$ cat config.mk
export PLATFORM = ihp-sg13g2
export DESIGN_NAME = axis_dac_prbs_burst
export DESIGN_NICKNAME = d
export VERILOG_FILES = /design/src/rtl/axis_dac_prbs_burst.sv
export SDC_FILE = /design/constraint.sdc
export NUM_CORES = 1
export LEC_CHECK = 0
export BUFFER_PORTS_ARGS = -buffer_cell sg13g2_buf_2
export CAP_MARGIN = 20
export CORE_ASPECT_RATIO = 1.75
export CORE_MARGIN = 20
export CORE_UTILIZATION = 45
export CTS_CLUSTER_DIAMETER = 150
export DETAILED_ROUTE_END_ITERATION = 8
export GPL_ROUTABILITY_DRIVEN = 0
export PLACE_DENSITY = 0.66
export SKIP_CTS_REPAIR_TIMING = 1
export SYNTH_ARGS = -nofsm -noshare
export SYNTH_HDL_FRONTEND = slang
export SYNTH_SLANG_ARGS = --single-unit
$ cat constraint.sdc
create_clock -name aclk -period 3.6 [get_ports aclk]
set_input_delay 0.72 -clock aclk [delete_from_list [all_inputs] [get_ports aclk]]
set_output_delay 0.72 -clock aclk [all_outputs]
set_load 0.005 [all_outputs]
$ cat src/rtl/axis_dac_prbs_burst.sv
// Multi-channel DAC sample generator: AXIS passthrough, PRBS BPSK,
// burst marker or mid-scale per channel, with a burst/gap sequencer.
module axis_dac_prbs_burst #(
  parameter int DAC_DATA_WIDTH   = 14,
  parameter int CHANNELS         = 2,
  parameter int AXIS_TDATA_WIDTH = 32,
  parameter int LFSR_WIDTH       = 16
) (
  input  logic                               aclk,
  input  logic                               aresetn,
  input  logic [AXIS_TDATA_WIDTH-1:0]        s_axis_tdata,
  input  logic                               s_axis_tvalid,
  output logic                               s_axis_tready,
  input  logic [2*CHANNELS-1:0]              cfg_mode,
  input  logic [DAC_DATA_WIDTH-2:0]          cfg_amp,
  input  logic [7:0]                         cfg_div,
  input  logic [15:0]                        cfg_burst_len,
  input  logic [15:0]                        cfg_gap_len,
  input  logic [LFSR_WIDTH-1:0]              cfg_seed,
  input  logic [LFSR_WIDTH-1:0]              cfg_taps,
  input  logic                               cfg_start,
  input  logic                               cfg_stop,
  output logic [CHANNELS*DAC_DATA_WIDTH-1:0] dac_dat_o,
  output logic                               tx_flag_o,
  output logic                               busy_o
);

  localparam int W = DAC_DATA_WIDTH;
  localparam logic [W-1:0] MID = {1'b0, {(W-1){1'b1}}};

  typedef enum logic [1:0] {
    S_IDLE,
    S_PAYLOAD,
    S_GAP
  } state_t;

  state_t                  state;
  logic [LFSR_WIDTH-1:0]   lfsr;
  logic [LFSR_WIDTH-1:0]   seed_l;
  logic [LFSR_WIDTH-1:0]   taps_l;
  logic [7:0]              div_l;
  logic [7:0]              div_cnt;
  logic [15:0]             burst_l;
  logic [15:0]             gap_l;
  logic [15:0]             chip_cnt;
  logic [15:0]             gap_cnt;

  logic                    strobe;
  logic                    last_chip;
  logic                    gap_done;
  logic                    fb;
  logic [LFSR_WIDTH-1:0]   start_seed;
  logic [W-1:0]            pos_a;
  logic [W-1:0]            neg_a;
  logic [W-1:0]            code_pos;
  logic [W-1:0]            code_neg;
  logic [CHANNELS*W-1:0]   dac_nxt;
  logic                    unused_ok;

  function automatic logic [W-1:0] to_code(input logic [W-1:0] s);
    return {s[W-1], ~s[W-2:0]};
  endfunction

  assign s_axis_tready = 1'b1;
  assign unused_ok     = ^s_axis_tdata;

  assign strobe    = (div_cnt == div_l);
  assign last_chip = (burst_l != 16'd0) &&
                     (chip_cnt == burst_l - 16'd1);
  assign gap_done  = (gap_cnt == gap_l - 16'd1);
  assign fb        = ^(lfsr & taps_l);

  // An all-zero LFSR never leaves zero, so load all-ones instead.
  assign start_seed = (cfg_seed == '0) ? '1 : cfg_seed;

  assign pos_a    = {1'b0, cfg_amp};
  assign neg_a    = -pos_a;
  assign code_pos = to_code(pos_a);
  assign code_neg = to_code(neg_a);

  always_comb begin
    dac_nxt = '0;
    for (int k = 0; k < CHANNELS; k++) begin
      case (cfg_mode[2*k +: 2])
        2'b00:
          dac_nxt[k*W +: W] = s_axis_tvalid ?
            to_code(s_axis_tdata[16*k +: W]) : MID;
        2'b01:
          dac_nxt[k*W +: W] = (state != S_PAYLOAD) ? MID :
            (lfsr[LFSR_WIDTH-1] ? code_pos : code_neg);
        2'b10:
          dac_nxt[k*W +: W] = (state == S_PAYLOAD) ?
            code_pos : code_neg;
        default:
          dac_nxt[k*W +: W] = MID;
      endcase
    end
  end

  always_ff @(posedge aclk) begin
    if (!aresetn) begin
      state     <= S_IDLE;
      lfsr      <= '1;
      seed_l    <= '1;
      taps_l    <= '0;
      div_l     <= '0;
      div_cnt   <= '0;
      burst_l   <= '0;
      gap_l     <= '0;
      chip_cnt  <= '0;
      gap_cnt   <= '0;
      tx_flag_o <= 1'b0;
      busy_o    <= 1'b0;
      dac_dat_o <= {CHANNELS{MID}};
    end else begin
      tx_flag_o <= (state == S_PAYLOAD);
      busy_o    <= (state != S_IDLE);
      dac_dat_o <= dac_nxt;
      if (cfg_stop) begin
        state <= S_IDLE;
      end else begin
        unique case (state)
          S_IDLE: begin
            if (cfg_start) begin
              div_l    <= cfg_div;
              burst_l  <= cfg_burst_len;
              gap_l    <= cfg_gap_len;
              taps_l   <= cfg_taps;
              seed_l   <= start_seed;
              lfsr     <= start_seed;
              div_cnt  <= '0;
              chip_cnt <= '0;
              state    <= S_PAYLOAD;
            end
          end
          S_PAYLOAD: begin
            if (strobe) begin
              div_cnt  <= '0;
              chip_cnt <= chip_cnt + 16'd1;
              lfsr     <= {lfsr[LFSR_WIDTH-2:0], fb};
              if (last_chip) begin
                if (gap_l == 16'd0) begin
                  lfsr     <= seed_l;
                  chip_cnt <= '0;
                end else begin
                  gap_cnt <= '0;
                  state   <= S_GAP;
                end
              end
            end else begin
              div_cnt <= div_cnt + 8'd1;
            end
          end
          S_GAP: begin
            if (gap_done) begin
              lfsr     <= seed_l;
              div_cnt  <= '0;
              chip_cnt <= '0;
              state    <= S_PAYLOAD;
            end else begin
              gap_cnt <= gap_cnt + 16'd1;
            end
          end
          default: state <= S_IDLE;
        endcase
      end
    end
  end

endmodule

== Yosys cells after proc, flatten, opt, wreduce, memory -nomap -nowiden ==
Cells that the tools add are included.

* Bits in writable memories: 0
* Register bits after elaboration: 160
* Memories kept: 0
* Memory bits (read-only): 0
* Logic and storage cells: 94
* Bits in latches: 0

* Multiply operators: 0
* Equality and inequality tests: 16
* Magnitude comparators: 0
* Multiplexer cells: 35
* Shift-type cells: 0
* Reduce and logical (&&, ||, !) cells: 17
* Divide/modulo/power cells: 0
* Bitwise operators: 7
* $add $sub $neg: 6

{| class="wikitable"
|+ Operators with widths
! cell !! number
|-
| 16-bit 2-to-1 mux || 15
|-
| 16-bit case mux with 3 select lines || 2
|-
| 14-bit case mux with 3 select lines || 2
|-
| 14-bit 2-to-1 mux || 5
|-
| 13-bit NOT || 4
|-
| 16-bit by 1-bit adder with 16-bit output (second input constant) || 2
|-
| 16-bit equality test || 2
|-
| 16-bit logical NOT || 2
|-
| 16-bit case mux with 2 select lines || 1
|-
| 16-bit by 1-bit subtractor with 16-bit output (second input constant) || 2
|-
| 8-bit 2-to-1 mux || 3
|-
| 8-bit case mux with 3 select lines || 1
|-
| 16-bit AND || 1
|-
| 16-bit nonzero test || 1
|-
| 16-bit XOR reduction || 1
|-
| 13-bit negation with 14-bit output || 1
|-
| 2-bit inequality test (second input constant) || 6
|-
| 2-bit 2-to-1 mux || 5
|-
| 5-bit AND reduction || 2
|-
| 8-bit by 1-bit adder with 8-bit output (second input constant) || 1
|-
| 8-bit equality test || 1
|-
| 2-bit by 1-bit equality test with 1-bit output (second input constant) || 3
|-
| 2-bit equality test (second input constant) || 3
|-
| 2-bit logical NOT || 3
|-
| 10 further kinds || 12
|}

== Logic depth before layout (Yosys ltp) ==
Gate-level depths: netlist of run 1.

* Depth after elaboration: 6
* Gate-level depth with buffers: 14
* Depth with buffers taken out: 9

== Least setup slack after synthesis of run 1 ==
Ideal clock, no wire load.

* Kind: in2reg
* Start point: input port cfg_amp[0]
* End point: register dac_dat_o[27]
* Setup slack: 1,334 ps
* Data arrival time: 2,149 ps
* Path buffers: 3
* Required time: 3,483 ps
* Stages on the path: 12
* Cell sequence: buf_1 > or4_1 > buf_1 > nor4_1 > nand2b_1 > buf_1 > nor4_1 > nor2b_1 > nor2_1 > a22oi_1 > o21ai_1 > and2_1

* Cells in the longest elaborated chain, start to end: 4
* Elaborated cells on any way between the ends: 5
* Those cells by class: add/sub (1); mux (4)

{| class="wikitable"
|+ RTL lines
! item !! RTL line !! RTL
|-
| from (decl) || 15 || <nowiki>input logic [DAC_DATA_WIDTH-2:0] cfg_amp,</nowiki>
|-
| 13-bit negation with 14-bit output (*) || 77 || <nowiki>assign neg_a = -pos_a;</nowiki>
|-
| 14-bit 2-to-1 mux || 90 || <nowiki>(lfsr[LFSR_WIDTH-1] ? code_pos : code_neg);</nowiki>
|-
| 14-bit 2-to-1 mux || 89 || <nowiki>dac_nxt[k*W +: W] = (state != S_PAYLOAD) ? MID :</nowiki>
|-
| 14-bit case mux with 3 select lines (*) || 84 || <nowiki>case (cfg_mode[2*k +: 2])</nowiki>
|-
| to (signal assigned) || 114 || <nowiki>dac_dat_o <= {CHANNELS{MID}};</nowiki>
|-
| to (signal assigned) || 118 || <nowiki>dac_dat_o <= dac_nxt;</nowiki>
|-
| to (decl) || 23 || <nowiki>output logic [CHANNELS*DAC_DATA_WIDTH-1:0] dac_dat_o,</nowiki>
|}

Every way passes the cells marked *; elsewhere a longest branch is shown, timed or not.
A chain may end at the register's enable or synchronous reset.

== Worst setup path in the final report of run 1 ==
* Start point: register gap_l[1]
* End point: register chip_cnt[13]

* Cells in the longest elaborated chain, start to end: 5
* Elaborated cells on any way between the ends: 9
* Those cells by class: add/sub (1); eq/ne (2); mux (4); reduce/logical (2)

{| class="wikitable"
|+ RTL lines
! item !! RTL line !! RTL
|-
| from (decl) || 44 || <nowiki>logic [15:0] gap_l;</nowiki>
|-
| from (signal assigned) || 127 || <nowiki>gap_l <= cfg_gap_len;</nowiki>
|-
| branches (longest 5 deep; another with 16-bit by 1-bit subtractor with 16-bit output) || n/a ||
|-
| to (signal assigned) || 139 || <nowiki>chip_cnt <= chip_cnt + 16'd1;</nowiki>
|-
| to (decl) || 45 || <nowiki>logic [15:0] chip_cnt;</nowiki>
|}

Several ways; the timed one is not identified. The select of a mux whose other input is x is not followed.

==> report_table.html, run 1 <==
<table>
<tr><th>Metric</th><th>Value</th></tr>
<tr><th colspan="2">Power and ir drop</th></tr>
<tr><td>Static Leak</td><td>approximately 1300 nW</td></tr>
<tr><td>NetSw</td><td>~870 uW</td></tr>
<tr><td>Worst voltage drop across the vdd grid</td><td>0.004860 V</td></tr>
<tr><td>Cell Int Power</td><td>3.943 mW</td></tr>
<tr><td>Portion of total power attributed to the clock network</td><td>between 30 and 40%</td></tr>
<tr><td>Power density normalized to cell area</td><td>about 220 nW/um^2</td></tr>
<tr><td>Pwr Total</td><td>~4.8 mW</td></tr>
<tr><td>Switching share of power</td><td>a little under a fifth</td></tr>
<tr><td>Part of the total power dissipated in combinational logic</td><td>9.1%</td></tr>
<tr><td>Part of the total power dissipated in sequential elements</td><td>just over 50%</td></tr>
<tr><th colspan="2">Route</th></tr>
<tr><td>Number of vias per cell after detailed routing</td><td>5.644</td></tr>
<tr><td>Wirelength per Cell</td><td>around 24 microns</td></tr>
<tr><td>Detailed Route WL</td><td>between 30000 and 40000 microns</td></tr>
<tr><td># DRC</td><td>0</td></tr>
<tr><td>Total iterations of the first detailed-routing run</td><td>5</td></tr>
<tr><td>Number of DRC violations after detailed-routing iteration 0</td><td>600</td></tr>
<tr><td>Count of vias placed by the detailed router</td><td>around 8700</td></tr>
<tr><td>Count of antenna-violating nets left after detailed routing</td><td>0</td></tr>
<tr><th colspan="2">CTS</th></tr>
<tr><td>Maximum root-to-sink buffer count</td><td>3</td></tr>
<tr><td>Deepest level of the CTS H-tree</td><td>5</td></tr>
<tr><td>Clock transition at the registers of the reported paths</td><td>about 0.03 ns</td></tr>
<tr><td>TritonCTS clock tree</td><td>done</td></tr>
<tr><td>Total clock buffers created by CTS</td><td>49</td></tr>
<tr><td>Root buf cell</td><td>sg13g2_buf_8</td></tr>
<tr><td>Number of clock sinks</td><td>between 150 and 200</td></tr>
<tr><td>Clock Latency Late Sink</td><td>about 0.37 ns</td></tr>
<tr><th colspan="2">Global routing</th></tr>
<tr><td>Initial antenna violation count</td><td>0</td></tr>
<tr><td>Number of global-route vias before repair</td><td>approximately 8600</td></tr>
<tr><td>Total gr overflow</td><td>0</td></tr>
<tr><td>Pin count of the biggest net entering global routing</td><td>17</td></tr>
<tr><td>Wire length of the first global-routing pass</td><td>57710 microns</td></tr>
<tr><td>Total track usage</td><td>between 8 and 9%</td></tr>
<tr><th colspan="2">Worst hold path</th></tr>
<tr><td>Startpoint of the most critical hold path</td><td>lfsr[4]</td></tr>
<tr><td>Endpoint of the worst hold path</td><td>lfsr[4]</td></tr>
<tr><td>Type of the worst min-delay path</td><td>register to register</td></tr>
<tr><td>Depth of the worst hold-timing path</td><td>2</td></tr>
<tr><th colspan="2">Yosys</th></tr>
<tr><td>Flip-flop cell with the highest count after synthesis</td><td>sg13g2_dfrbpq_1</td></tr>
<tr><td>Top-area cell type share of the netlist area</td><td>between 40 and 50%</td></tr>
<tr><td>Seq cells post-synth</td><td>160</td></tr>
<tr><td>Mapped Cells</td><td>1207</td></tr>
<tr><td>Synthesis Warnings</td><td>1</td></tr>
<tr><td>Mean area per synthesized cell</td><td>15.38 sq um</td></tr>
<tr><td>Cell type with the highest aggregate area in the netlist</td><td>sg13g2_dfrbpq_1</td></tr>
<tr><td>Share of the yosys chip area belonging to registers</td><td>a little over two fifths</td></tr>
<tr><td>Netlist Area Pre-Place</td><td>~19000 sq um</td></tr>
<tr><td>Cell variety after synth</td><td>42</td></tr>
<tr><td>Largest cells by area after synthesis</td><td>sg13g2_dfrbpq_1 (42%), sg13g2_mux2_1 (7.2%), sg13g2_nor2_1 (6.4%)</td></tr>
<tr><th colspan="2">Timing</th></tr>
<tr><td>Number of max-fanout violations in the final report</td><td>1</td></tr>
<tr><td>Maximum clock skew at final layout</td><td>between 0.007 and 0.008 ns</td></tr>
<tr><td>Final setup TNS</td><td>0 ns</td></tr>
<tr><td>Unrepaired setup endpoints after global routing</td><td>false</td></tr>
<tr><td>Max transition margin</td><td>81.97%</td></tr>
<tr><td>Fin. Hold Viols</td><td>0</td></tr>
<tr><td>Max-slew violation count</td><td>0</td></tr>
<tr><td>Slew at the pin with the worst max-slew slack</td><td>between 0.4 and 0.5 ns</td></tr>
<tr><td>Setup violators final</td><td>0</td></tr>
<tr><td>Share of the cycle needed by the critical path after routing</td><td>between 70% and 80%</td></tr>
<tr><td>Achievable Freq</td><td>roughly 360 MHz</td></tr>
<tr><td>Final Critical Period</td><td>~2.8 ns</td></tr>
<tr><th colspan="2">Critical path</th></tr>
<tr><td>Endpoint kind of the worst setup timing path</td><td>register</td></tr>
<tr><td>WP data required</td><td>between 3 and 4 ns</td></tr>
<tr><td>Cell depth of the worst flop-to-flop path</td><td>11</td></tr>
<tr><td>Crit Reg-Reg Startpoint</td><td>gap_l[1]</td></tr>
<tr><td>Data arrival, critical path</td><td>roughly 3.0 ns</td></tr>
<tr><td>FF-to-FF End</td><td>chip_cnt[13]</td></tr>
<tr><td>Startpoint kind of the worst setup timing path</td><td>register</td></tr>
<tr><td>CP max FO</td><td>8</td></tr>
<tr><td>Worst setup path category</td><td>register to register</td></tr>
<tr><td>Worst setup slack for register-to-register paths</td><td>~0.8 ns</td></tr>
<tr><th colspan="2">Layout</th></tr>
<tr><td>Most common library cell in the layout ignoring fill and taps</td><td>sg13g2_nor2_1</td></tr>
<tr><td>Number of nets at the end of the flow</td><td>~1700</td></tr>
<tr><td>Synth-to-Final Area Change</td><td>18.90%</td></tr>
<tr><td>Summed area of non-filler cells in the final layout</td><td>~22000 sq um</td></tr>
<tr><td>Count of non-filler cells in the finished layout</td><td>around 1500</td></tr>
<tr><td>Layout cell share with drive strength beyond 1</td><td>between 10% and 20%</td></tr>
<tr><td>Most frequent cells in the layout</td><td>sg13g2_nor2_1 (163), sg13g2_tiehi (161), sg13g2_dfrbpq_1 (160)</td></tr>
<tr><td>Count of inserted antenna diode cells</td><td>0</td></tr>
<tr><th colspan="2">Run status</th></tr>
<tr><td>Violated checks</td><td>max-fanout violations</td></tr>
<tr><td>Run status</td><td>complete, but fails checks</td></tr>
<tr><th colspan="2">Placed design</th></tr>
<tr><td>Port buffer count</td><td>approximately 150</td></tr>
<tr><td>Half-perimeter wire length of the detailed placement result</td><td>between 20000 and 30000 microns</td></tr>
<tr><td>Dpl cell area</td><td>20570 sq um</td></tr>
<tr><td>Cell count after placement</td><td>~1500</td></tr>
<tr><th colspan="2">Die</th></tr>
<tr><td>Die outline height</td><td>approximately 310 microns</td></tr>
<tr><td>Area of the core</td><td>roughly 40000 sq um</td></tr>
<tr><td>Die Area</td><td>~60000 sq um</td></tr>
<tr><td>Standard-cell row count</td><td>70</td></tr>
<tr><td>Die boundary width</td><td>slightly below 200 microns</td></tr>
<tr><td>Top-level port count</td><td>roughly 160</td></tr>
<tr><td>Initial Util</td><td>between 40% and 50%</td></tr>
<tr><td>Inserted tap cell count</td><td>0</td></tr>
<tr><th colspan="2">Job</th></tr>
<tr><td>Max_cap viols</td><td>0</td></tr>
</table>
## worst max-delay path, stage by stage (launching register included)
cell and delay, ns:
sg13g2_dfrbpq_1 0.24, sg13g2_nor4_2 0.36, sg13g2_nand4_1 0.39, sg13g2_mux2_1 0.20
sg13g2_a221oi_1 0.14, sg13g2_nand4_1 0.39, sg13g2_a21oi_2 0.22, sg13g2_buf_1 0.17
sg13g2_nand2b_2 0.16, sg13g2_buf_1 0.20, sg13g2_o21ai_1 0.08, sg13g2_mux2_1 0.13
## power by group through the flow
stage / Combinational, mW / Clock, mW / Sequential [mW]
after floorplan: 0.330 / 0 / 2.46
after global placement: 0.427 / 0 / 2.47
after detailed placement: 0.432 / 0 / 2.47
after CTS: 0.436 / 1.95 / 2.46
after global routing: 0.486 / 2.03 / 2.46
final: 0.438 / 1.92 / 2.45
## synth_stat cells, drive strengths merged, types with 34 or more instances
cell    number
nor2       166
inv         51
mux2        82
nand2       95
xor2        34
a21oi       62
a22oi       51
xnor2       60
o21ai       73
and2        89
dfrbpq     160
buf        102
## per-stage QoR
| step | worst slack, ns | hold slack, ns | util, % |
|---|---|---|---|
| after floorplan | 1.334 | 0.2837 | - |
| after global placement | 0.8456 | 0.3023 | 50.77 |
| after detailed placement | 0.8411 | 0.3028 | 50.77 |
| after CTS | 0.8248 | 0.3124 | 54.48 |
| after global routing | 0.5167 | 0.3241 | 54.48 |
| final | 0.8123 | 0.3151 | 54.48 |
## worst max-delay path by stage
stage               cells after the start  slack, ns        from       endpoint
global placement                       11       0.85    gap_l[1]   chip_cnt[13]
floorplan                              12       1.33  cfg_amp[0]  dac_dat_o[27]
detailed placement                     11       0.84    gap_l[1]   chip_cnt[13]
finish                                 11       0.81    gap_l[1]   chip_cnt[13]
global route                           10       0.52    gap_l[1]     gap_cnt[7]
CTS                                    10       0.82    gap_l[1]    gap_cnt[14]
## sequential cells by signal (all words and copies together) (netlist names), 8 cells and up
register / flops
taps_l: 16
seed_l: 16
div_cnt: 8
gap_l: 16
lfsr: 16
gap_cnt: 16
div_l: 8
burst_l: 16
dac_dat_o: 28
chip_cnt: 16
## layer usage
metal	wire length, microns	up-vias	share of wire (%)	track usage [%]
Metal1	-	4700	-	-
Metal2	20990	3789	57	23.04
Metal3	14450	242	39	11.37
Metal4	1706	0	4.6	0.2965
Metal5	0	-	0	0
## cell families (layout without fill, tap and decap cells)
group                  after synthesis  after routing  share of synthesized area [%]
AND/OR/NAND/NOR                    520            520                          24.34
AO/OA/AOI/OAI                      196            196                          10.34
flip-flops                         160            160                          42.23
buffers and inverters              154            334                          7.605
XOR/XNOR                            94             94                          7.351
multiplexers                        82             82                          8.094
other                                1            161                        0.03910
## layout make-up
cell class                      count  area [sq um]
Clock buffer                       49          1504
Timing Repair Buffer              234          1972
Inverter                           51         283.0
Multi-Input combinational cell    892          9306
Sequential cell                   160          7838
Fill cell                        2345         18440
Tie cell                          161          1168
No activity file was read; power rests on OpenSTA's default activity.
==> run 2: changes to the inputs <==
clock period = 2.9 ns   (was 3.6 ns; I/O delays follow)
==> report_table.html, run 2 (synthesis gave the netlist of run 1 again) <==
<table>
<tr><th>Metric</th><th>Value</th></tr>
<tr><th colspan="2">Layout</th></tr>
<tr><td>Register ranked first by flip-flop count</td><td>dac_dat_o (unchanged)</td></tr>
<tr><td>Count of non-filler cells in the finished layout</td><td>1557 (was 1547)</td></tr>
<tr><td>Most frequent cells in the layout</td><td>sg13g2_nor2_1 (163), sg13g2_tiehi (161), sg13g2_dfrbpq_1 (160) (unchanged)</td></tr>
<tr><td>Synth-to-Final Area Change</td><td>19.41% (was 18.90%)</td></tr>
<tr><td>Summed area of non-filler cells in the final layout</td><td>22170 sq um (was 22070 sq um)</td></tr>
<tr><td>Layout cell share with drive strength beyond 1</td><td>14.71% (was 14.54%)</td></tr>
<tr><td>Number of nets at the end of the flow</td><td>1685 (was 1675)</td></tr>
<tr><td>Count of inserted antenna diode cells</td><td>0 (unchanged)</td></tr>
<tr><td>Fin util</td><td>54.71% (was 54.48%)</td></tr>
<tr><td>Flip-flop count of the largest register, all copies and words added</td><td>28 (unchanged)</td></tr>
<tr><td>Most common library cell in the layout ignoring fill and taps</td><td>sg13g2_nor2_1 (unchanged)</td></tr>
<tr><th colspan="2">Route</th></tr>
<tr><td>Detailed Route WL</td><td>37530 microns (was 37140 microns)</td></tr>
<tr><td>Count of vias placed by the detailed router</td><td>8783 (was 8731)</td></tr>
<tr><td>Count of antenna-violating nets left after detailed routing</td><td>0 (unchanged)</td></tr>
<tr><td>Total iterations of the first detailed-routing run</td><td>5 (unchanged)</td></tr>
<tr><td>Wirelength per Cell</td><td>24.10 microns (was 24.01 microns)</td></tr>
<tr><td>Detailed-routing wirelength on Metal2</td><td>21240 microns (was 20990 microns)</td></tr>
<tr><td># DRC</td><td>0 (unchanged)</td></tr>
<tr><td>Metal4 wirelength from detailed routing</td><td>1777 microns (was 1706 microns)</td></tr>
<tr><td>Number of vias per cell after detailed routing</td><td>5.641 (was 5.644)</td></tr>
<tr><td>Metal3 Wirelength</td><td>14510 microns (was 14450 microns)</td></tr>
<tr><td>Number of DRC violations after detailed-routing iteration 0</td><td>607 (was 600)</td></tr>
<tr><th colspan="2">Die</th></tr>
<tr><td>Initial Util</td><td>45.82% (unchanged)</td></tr>
<tr><td>Inserted tap cell count</td><td>0 (unchanged)</td></tr>
<tr><td>Die outline height</td><td>308.7 microns (unchanged)</td></tr>
<tr><td>Die boundary width</td><td>193.5 microns (unchanged)</td></tr>
<tr><td>Die Area</td><td>59740 sq um (unchanged)</td></tr>
<tr><td>Standard-cell row count</td><td>70 (unchanged)</td></tr>
<tr><td>Area of the core</td><td>40520 sq um (unchanged)</td></tr>
<tr><td>Top-level port count</td><td>157 (unchanged)</td></tr>
<tr><th colspan="2">Critical path</th></tr>
<tr><td>Cell depth of the worst flop-to-flop path</td><td>11 (unchanged)</td></tr>
<tr><td>CP max FO</td><td>8 (unchanged)</td></tr>
<tr><td>Startpoint kind of the worst setup timing path</td><td>register (unchanged)</td></tr>
<tr><td>Worst setup path category</td><td>register to register (unchanged)</td></tr>
<tr><td>WP data required</td><td>3.14 ns (was 3.85 ns)</td></tr>
<tr><td>Endpoint kind of the worst setup timing path</td><td>register (unchanged)</td></tr>
<tr><td>Data arrival, critical path</td><td>2.60 ns (was 3.04 ns)</td></tr>
<tr><th colspan="2">Placed design</th></tr>
<tr><td>Port buffer count</td><td>151 (unchanged)</td></tr>
<tr><td>Cell count after placement</td><td>1508 (was 1498)</td></tr>
<tr><td>Dpl cell area</td><td>20660 sq um (was 20570 sq um)</td></tr>
<tr><td>Half-perimeter wire length of the detailed placement result</td><td>30420 microns (was 29810 microns)</td></tr>
<tr><th colspan="2">Power and ir drop</th></tr>
<tr><td>Power density normalized to cell area</td><td>269.4 nW/um^2 (was 218.0 nW/um^2)</td></tr>
<tr><td>Static Leak</td><td>1256 nW (about the same)</td></tr>
<tr><td>Pwr Total</td><td>5.971 mW (was 4.811 mW)</td></tr>
<tr><td>Worst voltage drop across the vdd grid</td><td>0.003493 V (was 0.004860 V)</td></tr>
<tr><th colspan="2">Timing</th></tr>
<tr><td>Number of max-fanout violations in the final report</td><td>1 (unchanged)</td></tr>
<tr><td>Max-slew violation count</td><td>0 (unchanged)</td></tr>
<tr><td>Final setup TNS</td><td>0 ns (unchanged)</td></tr>
<tr><td>Achievable Freq</td><td>423.7 MHz (was 358.7 MHz)</td></tr>
<tr><td>Final Critical Period</td><td>2.360 ns (was 2.788 ns)</td></tr>
<tr><td>Share of the cycle needed by the critical path after routing</td><td>81.38% (was 77.44%)</td></tr>
<tr><td>Unrepaired setup endpoints after global routing</td><td>false (unchanged)</td></tr>
<tr><td>Slew at the pin with the worst max-slew slack</td><td>0.4538 ns (was 0.4520 ns)</td></tr>
<tr><td>Maximum clock skew at final layout</td><td>0.006110 ns (was 0.007053 ns)</td></tr>
<tr><td>Setup violators final</td><td>0 (unchanged)</td></tr>
<tr><td>Fin. Hold Viols</td><td>0 (unchanged)</td></tr>
<tr><td>Max transition margin</td><td>81.90% (was 81.97%)</td></tr>
<tr><th colspan="2">Global routing</th></tr>
<tr><td>Initial antenna violation count</td><td>0 (unchanged)</td></tr>
<tr><td>Number of global-route vias before repair</td><td>8642 (was 8617)</td></tr>
<tr><td>Wire length of the first global-routing pass</td><td>58070 microns (was 57710 microns)</td></tr>
<tr><td>Total track usage</td><td>8.512% (was 8.366%)</td></tr>
<tr><td>Pin count of the biggest net entering global routing</td><td>17 (unchanged)</td></tr>
<tr><td>Total gr overflow</td><td>0 (unchanged)</td></tr>
<tr><th colspan="2">CTS</th></tr>
<tr><td>Clock transition at the registers of the reported paths</td><td>0.02 ns (was 0.03 ns)</td></tr>
<tr><td>Clock Latency Late Sink</td><td>0.38 ns (was 0.37 ns)</td></tr>
<tr><td>Total clock buffers created by CTS</td><td>49 (unchanged)</td></tr>
<tr><td>Maximum root-to-sink buffer count</td><td>3 (unchanged)</td></tr>
<tr><td>TritonCTS clock tree</td><td>done (unchanged)</td></tr>
<tr><td>Root buf cell</td><td>sg13g2_buf_8 (unchanged)</td></tr>
<tr><td>Number of clock sinks</td><td>160 (unchanged)</td></tr>
<tr><td>Deepest level of the CTS H-tree</td><td>5 (unchanged)</td></tr>
<tr><th colspan="2">Run status</th></tr>
<tr><td>Violated checks</td><td>max-fanout violations (unchanged)</td></tr>
<tr><td>Run status</td><td>complete, but fails checks (unchanged)</td></tr>
<tr><th colspan="2">Worst hold path</th></tr>
<tr><td>Depth of the worst hold-timing path</td><td>2 (unchanged)</td></tr>
<tr><td>Type of the worst min-delay path</td><td>register to register (unchanged)</td></tr>
<tr><th colspan="2">Job</th></tr>
<tr><td>Max_cap viols</td><td>0 (unchanged)</td></tr>
</table>
[run 2: cell types whose count changed in the layout (fill, tap and decap cells not counted)]
cell / change
sg13g2_buf_1: +6
sg13g2_buf_2: +3
sg13g2_buf_8: +1
[run 2: final timing paths]
path / end / slack (ns) / start
max: lfsr[1] / 0.54 / gap_l[5]
min reg2reg: lfsr[5] / 0.31 / lfsr[5]
max reg2reg: lfsr[1] / 0.54 / gap_l[5]
min: lfsr[5] / 0.31 / lfsr[5]
[run 2: per-stage QoR]
| step | worst slack [ns] | hold WS (ns) |
|---|---|---|
| finish | 0.5399 | 0.3097 |
| global route | 0.3385 | 0.3353 |
| CTS | 0.5345 | 0.3133 |
| detailed placement | 0.5562 | 0.3058 |
| global placement | 0.5814 | 0.3023 |
| floorplan | 0.7735 | 0.2837 |
[run 2: per-layer routing]
metal	track usage [%]	share of wire (%)	vias to the layer above
Metal1	-	-	4721
Metal2	23.34	57	3826
Metal3	11.66	39	236
Metal4	0.2891	4.7	0
Metal5	0	0	-
[run 2: final cells by class]
cell class | instances | area, sq um
multi-input cells | 892 | 9306
flip-flops and latches | 160 | 7838
fillers | 2317 | 18350
inverters | 51 | 283.0
clock buffers | 49 | 1504
tie cells | 161 | 1168
repair buffers | 244 | 2067
[run 2: worst max-delay path, cell delays in order (launching register included)]
cell,delay [ns]
sg13g2_dfrbpq_1,0.25
sg13g2_nor4_2,0.25
sg13g2_nand4_1,0.33
sg13g2_mux2_1,0.20
sg13g2_a221oi_1,0.15
sg13g2_nand4_1,0.14
sg13g2_buf_1,0.18
sg13g2_a21oi_2,0.15
sg13g2_and2_1,0.20
sg13g2_buf_1,0.18
sg13g2_and2_1,0.12
sg13g2_a22oi_1,0.06
[run 2: power breakdown]
group / internal [mW] / switching (mW) / total (mW)
sequential: 3.00 / 0.0447 / 3.05
clock: 1.64 / 0.739 / 2.37
combinational: 0.260 / 0.288 / 0.548
total: 4.90 / 1.07 / 5.97
==> run 3: changes to the inputs <==
ABC_AREA = 1   (was not set)
PLACE_DENSITY = 0.69   (was 0.66)
clock period = 2 ns   (was 2.9 ns; I/O delays follow)
==> report_table.html, run 3 <==
<table>
<tr><th>Metric</th><th>Value</th></tr>
<tr><th colspan="2">Critical path</th></tr>
<tr><td>Cell depth of the worst flop-to-flop path</td><td>18 (was 11)</td></tr>
<tr><td>Worst Setup EP</td><td>lfsr[9] (was lfsr[1])</td></tr>
<tr><td>CP Cell Sequence</td><td>nor3_2, nand4_1, nor2_2, nand3_1, buf_2, nand2_2, nand3b_1, nand2_1, nand3_1, nor3_2, nand3_1, nand2_2, nand3_1, nor2b_1, nor2_2, buf_8, nand2_1, nor2b_1 (was nor4_2, nand4_1, mux2_1, a221oi_1, nand4_1, buf_1, a21oi_2, and2_1, buf_1, and2_1, a22oi_1)</td></tr>
<tr><td>Crit Reg-Reg Startpoint</td><td>gap_l[0] (was gap_l[5])</td></tr>
<tr><td>WP data required</td><td>2.25 ns (was 3.14 ns)</td></tr>
<tr><td>Slowest library cell on the worst path</td><td>sg13g2_nand4_1 (unchanged)</td></tr>
<tr><td>Startpoint kind of the worst setup timing path</td><td>register (unchanged)</td></tr>
<tr><td>Data arrival, critical path</td><td>2.47 ns (was 2.60 ns)</td></tr>
<tr><td>Worst setup slack for register-to-register paths</td><td>-0.23 ns (was 0.54 ns)</td></tr>
<tr><td>Timing startpoint of the critical path</td><td>gap_l[0] (was gap_l[5])</td></tr>
<tr><td>CP max FO</td><td>8 (unchanged)</td></tr>
<tr><td>Most prevalent standard cell on the critical path</td><td>sg13g2_nand3_1</td></tr>
<tr><td>Peak per-stage delay on the critical path</td><td>0.19 ns (was 0.33 ns)</td></tr>
<tr><td>Worst setup path category</td><td>register to register (unchanged)</td></tr>
<tr><td>FF-to-FF End</td><td>lfsr[9] (was lfsr[1])</td></tr>
<tr><td>Endpoint kind of the worst setup timing path</td><td>register (unchanged)</td></tr>
<tr><th colspan="2">Yosys</th></tr>
<tr><td>Ranking of synthesized cells by instance count</td><td>sg13g2_nand2_1 (209), sg13g2_inv_1 (161), sg13g2_dfrbpq_1 (160), sg13g2_a21oi_1 (144), sg13g2_o21ai_1 (116) (was sg13g2_nor2_1 (163), sg13g2_dfrbpq_1 (160), sg13g2_nand2_1 (95), sg13g2_and2_1 (89), sg13g2_mux2_1 (74))</td></tr>
<tr><td>Synthesis Warnings</td><td>1 (unchanged)</td></tr>
<tr><td>Mean area per synthesized cell</td><td>13.61 sq um (was 15.38 sq um)</td></tr>
<tr><td>Cell variety after synth</td><td>29 (was 42)</td></tr>
<tr><td>Seq cells post-synth</td><td>160 (unchanged)</td></tr>
<tr><td>Netlist Area Pre-Place</td><td>17810 sq um (was 18560 sq um)</td></tr>
<tr><td>XOR/XNOR Fraction of Synth Area</td><td>6.111% (was 7.351%)</td></tr>
<tr><td>Portion of netlist area occupied by mux cells</td><td>0% (was 8.094%)</td></tr>
<tr><td>Share of the yosys chip area belonging to registers</td><td>44.00% (was 42.23%)</td></tr>
<tr><td>Area fraction in and, or, nand and nor cells after synthesis</td><td>25.06% (was 24.34%)</td></tr>
<tr><td>Top-area cell type share of the netlist area</td><td>44.00% (was 42.23%)</td></tr>
<tr><td>Flip-flop cell with the highest count after synthesis</td><td>sg13g2_dfrbpq_1 (unchanged)</td></tr>
<tr><td>Mapped Cells</td><td>1309 (was 1207)</td></tr>
<tr><td>Fraction of the mapped netlist area in compound gates</td><td>16.08% (was 10.34%)</td></tr>
<tr><td>Cell type with the highest aggregate area in the netlist</td><td>sg13g2_dfrbpq_1 (unchanged)</td></tr>
<tr><td>Largest cells by area after synthesis</td><td>sg13g2_dfrbpq_1 (44%), sg13g2_nand2_1 (8.5%), sg13g2_a21oi_1 (7.3%) (was sg13g2_dfrbpq_1 (42%), sg13g2_mux2_1 (7.2%), sg13g2_nor2_1 (6.4%))</td></tr>
<tr><td>Largest family of logic cells by synthesized area</td><td>simple AND/OR/NAND/NOR gates (unchanged)</td></tr>
<tr><td>Dominant cell by count in the synthesized netlist</td><td>sg13g2_nand2_1 (was sg13g2_nor2_1)</td></tr>
<tr><th colspan="2">Timing</th></tr>
<tr><td>Final Critical Period</td><td>2.227 ns (was 2.360 ns)</td></tr>
<tr><td>Maximum clock skew at final layout</td><td>0.007747 ns (was 0.006110 ns)</td></tr>
<tr><td>Unrepaired setup endpoints after global routing</td><td>true (was false)</td></tr>
<tr><td>Worst-case setup margin in the final layout</td><td>-0.2274 ns (was 0.5399 ns)</td></tr>
<tr><td>Achievable Freq</td><td>449.0 MHz (was 423.7 MHz)</td></tr>
<tr><td>Max-slew violation count</td><td>0 (unchanged)</td></tr>
<tr><td>Number of max-fanout violations in the final report</td><td>1 (unchanged)</td></tr>
<tr><td>Setup violators final</td><td>57 (was 0)</td></tr>
<tr><td>Final setup TNS</td><td>-8.681 ns (was 0 ns)</td></tr>
<tr><td>Fin. Hold Viols</td><td>0 (unchanged)</td></tr>
<tr><td>Share of the cycle needed by the critical path after routing</td><td>111.4% (was 81.38%)</td></tr>
<tr><td>Max transition margin</td><td>87.17% (was 81.90%)</td></tr>
<tr><td>Final hold slack</td><td>0.2341 ns (was 0.3097 ns)</td></tr>
<tr><td>Slew at the pin with the worst max-slew slack</td><td>0.3216 ns (was 0.4538 ns)</td></tr>
<tr><th colspan="2">Placed design</th></tr>
<tr><td>Worst slack, placed</td><td>-0.2252 ns (was 0.5562 ns)</td></tr>
<tr><td>Dpl cell area</td><td>21280 sq um (was 20660 sq um)</td></tr>
<tr><td>Half-perimeter wire length of the detailed placement result</td><td>30230 microns (was 30420 microns)</td></tr>
<tr><td>Cell count after placement</td><td>1725 (was 1508)</td></tr>
<tr><td>Port buffer count</td><td>151 (unchanged)</td></tr>
<tr><th colspan="2">Route</th></tr>
<tr><td>Detailed Route WL</td><td>37410 microns (was 37530 microns)</td></tr>
<tr><td>Count of antenna-violating nets left after detailed routing</td><td>0 (unchanged)</td></tr>
<tr><td>Total iterations of the first detailed-routing run</td><td>5 (unchanged)</td></tr>
<tr><td>Metal4 wirelength from detailed routing</td><td>1295 microns (was 1777 microns)</td></tr>
<tr><td>Metal3 Wirelength</td><td>13590 microns (was 14510 microns)</td></tr>
<tr><td># DRC</td><td>0 (unchanged)</td></tr>
<tr><td>Wirelength per Cell</td><td>20.92 microns (was 24.10 microns)</td></tr>
<tr><td>Detailed-routing wirelength on Metal2</td><td>22510 microns (was 21240 microns)</td></tr>
<tr><td>Number of DRC violations after detailed-routing iteration 0</td><td>474 (was 607)</td></tr>
<tr><td>Number of vias per cell after detailed routing</td><td>5.272 (was 5.641)</td></tr>
<tr><td>Count of vias placed by the detailed router</td><td>9427 (was 8783)</td></tr>
<tr><th colspan="2">Die</th></tr>
<tr><td>Inserted tap cell count</td><td>0 (unchanged)</td></tr>
<tr><td>Die outline height</td><td>303.2 microns (was 308.7 microns)</td></tr>
<tr><td>Area of the core</td><td>38620 sq um (was 40520 sq um)</td></tr>
<tr><td>Standard-cell row count</td><td>68 (was 70)</td></tr>
<tr><td>Initial Util</td><td>46.13% (was 45.82%)</td></tr>
<tr><td>Top-level port count</td><td>157 (unchanged)</td></tr>
<tr><td>Die Area</td><td>57730 sq um (was 59740 sq um)</td></tr>
<tr><td>Die boundary width</td><td>190.4 microns (was 193.5 microns)</td></tr>
<tr><th colspan="2">Worst hold path</th></tr>
<tr><td>Type of the worst min-delay path</td><td>primary input to register (was register to register)</td></tr>
<tr><th colspan="2">Layout</th></tr>
<tr><td>Flip-flop count of the largest register, all copies and words added</td><td>28 (unchanged)</td></tr>
<tr><td>Synth-to-Final Area Change</td><td>31.20% (was 19.41%)</td></tr>
<tr><td>Fin util</td><td>60.52% (was 54.71%)</td></tr>
<tr><td>Register ranked first by flip-flop count</td><td>dac_dat_o (unchanged)</td></tr>
<tr><td>Count of fill cells added during filler insertion</td><td>2197 (was 2317)</td></tr>
<tr><td>Summed area of non-filler cells in the final layout</td><td>23370 sq um (was 22170 sq um)</td></tr>
<tr><td>Most frequent cells in the layout</td><td>sg13g2_nand2_1 (165), sg13g2_buf_2 (163), sg13g2_tiehi (161) (was sg13g2_nor2_1 (163), sg13g2_tiehi (161), sg13g2_dfrbpq_1 (160))</td></tr>
<tr><td>Most common library cell in the layout ignoring fill and taps</td><td>sg13g2_nand2_1 (was sg13g2_nor2_1)</td></tr>
<tr><td>Total area of multi-input combinational cells</td><td>8691 sq um (was 9306 sq um)</td></tr>
<tr><td>FF+latch area</td><td>7845 sq um (was 7838 sq um)</td></tr>
<tr><td>Count of inserted antenna diode cells</td><td>0 (unchanged)</td></tr>
<tr><td>Number of nets at the end of the flow</td><td>1915 (was 1685)</td></tr>
<tr><td>Count of non-filler cells in the finished layout</td><td>1788 (was 1557)</td></tr>
<tr><td>Layout cell share with drive strength beyond 1</td><td>19.74% (was 14.71%)</td></tr>
<tr><th colspan="2">Power and ir drop</th></tr>
<tr><td>Static Leak</td><td>1067 nW (was 1256 nW)</td></tr>
<tr><td>Worst voltage drop across the vdd grid</td><td>0.007371 V (was 0.003493 V)</td></tr>
<tr><td>Pwr Total</td><td>8.986 mW (was 5.971 mW)</td></tr>
<tr><td>Power density normalized to cell area</td><td>384.5 nW/um^2 (was 269.4 nW/um^2)</td></tr>
<tr><th colspan="2">Job</th></tr>
<tr><td>Max_cap viols</td><td>0 (unchanged)</td></tr>
<tr><th colspan="2">Global routing</th></tr>
<tr><td>Number of global-route vias before repair</td><td>9229 (was 8642)</td></tr>
<tr><td>Total track usage</td><td>8.527% (was 8.512%)</td></tr>
<tr><td>Wire length of the first global-routing pass</td><td>58340 microns (was 58070 microns)</td></tr>
<tr><td>Pin count of the biggest net entering global routing</td><td>17 (unchanged)</td></tr>
<tr><td>Initial antenna violation count</td><td>0 (unchanged)</td></tr>
<tr><td>Total gr overflow</td><td>0 (unchanged)</td></tr>
<tr><th colspan="2">CTS</th></tr>
<tr><td>Clock Latency Late Sink</td><td>0.37 ns (was 0.38 ns)</td></tr>
<tr><td>TritonCTS clock tree</td><td>done (unchanged)</td></tr>
<tr><td>Deepest level of the CTS H-tree</td><td>5 (unchanged)</td></tr>
<tr><td>Number of clock sinks</td><td>160 (unchanged)</td></tr>
<tr><td>Maximum root-to-sink buffer count</td><td>3 (unchanged)</td></tr>
<tr><td>Root buf cell</td><td>sg13g2_buf_8 (unchanged)</td></tr>
<tr><td>Total clock buffers created by CTS</td><td>49 (unchanged)</td></tr>
<tr><td>Clock transition at the registers of the reported paths</td><td>0.03 ns (was 0.02 ns)</td></tr>
<tr><th colspan="2">Run status</th></tr>
<tr><td>Run status</td><td>complete, but fails checks (unchanged)</td></tr>
<tr><td>Violated checks</td><td>max-fanout violations, negative setup slack (was max-fanout violations)</td></tr>
</table>
run 3: per-layer routing:
| layer | up-vias | GRT usage [%] | share of wire, % |
|---|---|---|---|
| Metal1 | 5194 | - | - |
| Metal2 | 4031 | 24.13 | 60 |
| Metal3 | 200 | 11.21 | 36 |
| Metal4 | 2 | 0.1975 | 3.5 |
| Metal5 | - | 0 | 0.043 |
run 3: worst min-delay path by stage:
stage                     start         end  cells after the start
3_3_place_gp         taps_l[11]  taps_l[11]                      2
6_report       cfg_burst_len[3]  burst_l[3]                      3
3_5_place_dp          taps_l[6]   taps_l[6]                      2
2_1_floorplan         taps_l[0]   taps_l[0]                      2
5_1_grt        cfg_burst_len[9]  burst_l[9]                      3
4_1_cts        cfg_burst_len[3]  burst_l[3]                      3
run 3: kinds of logic (layout without fill, tap and decap cells):
kind of cell,Yosys count,in the layout
flops,160,160
compound gates,301,301
simple gates,536,536
xor+xnor,75,75
other cells,1,161
buf+inv,236,555
run 3: area by class of cell:
type	count	share of cell area (%)
sequential	160	33.57
clock buffer	50	6.467
timing repair buffer	344	13.98
multi-input combinational	912	37.19
tie	161	5.000
inverter	161	3.796
run 3: where the power goes:
part / switching (mW) / internal, mW
Sequential: 0.0605 / 4.44
Combinational: 0.579 / 0.456
Clock: 1.07 / 2.38
Total: 1.71 / 7.27
run 3: critical path, delay by kind of cell (launching register included):
kind | cells | cell delay (ns)
buffers and inverters | 2 | 0.23
flip-flops | 1 | 0.18
AND/OR/NAND/NOR | 16 | 1.67
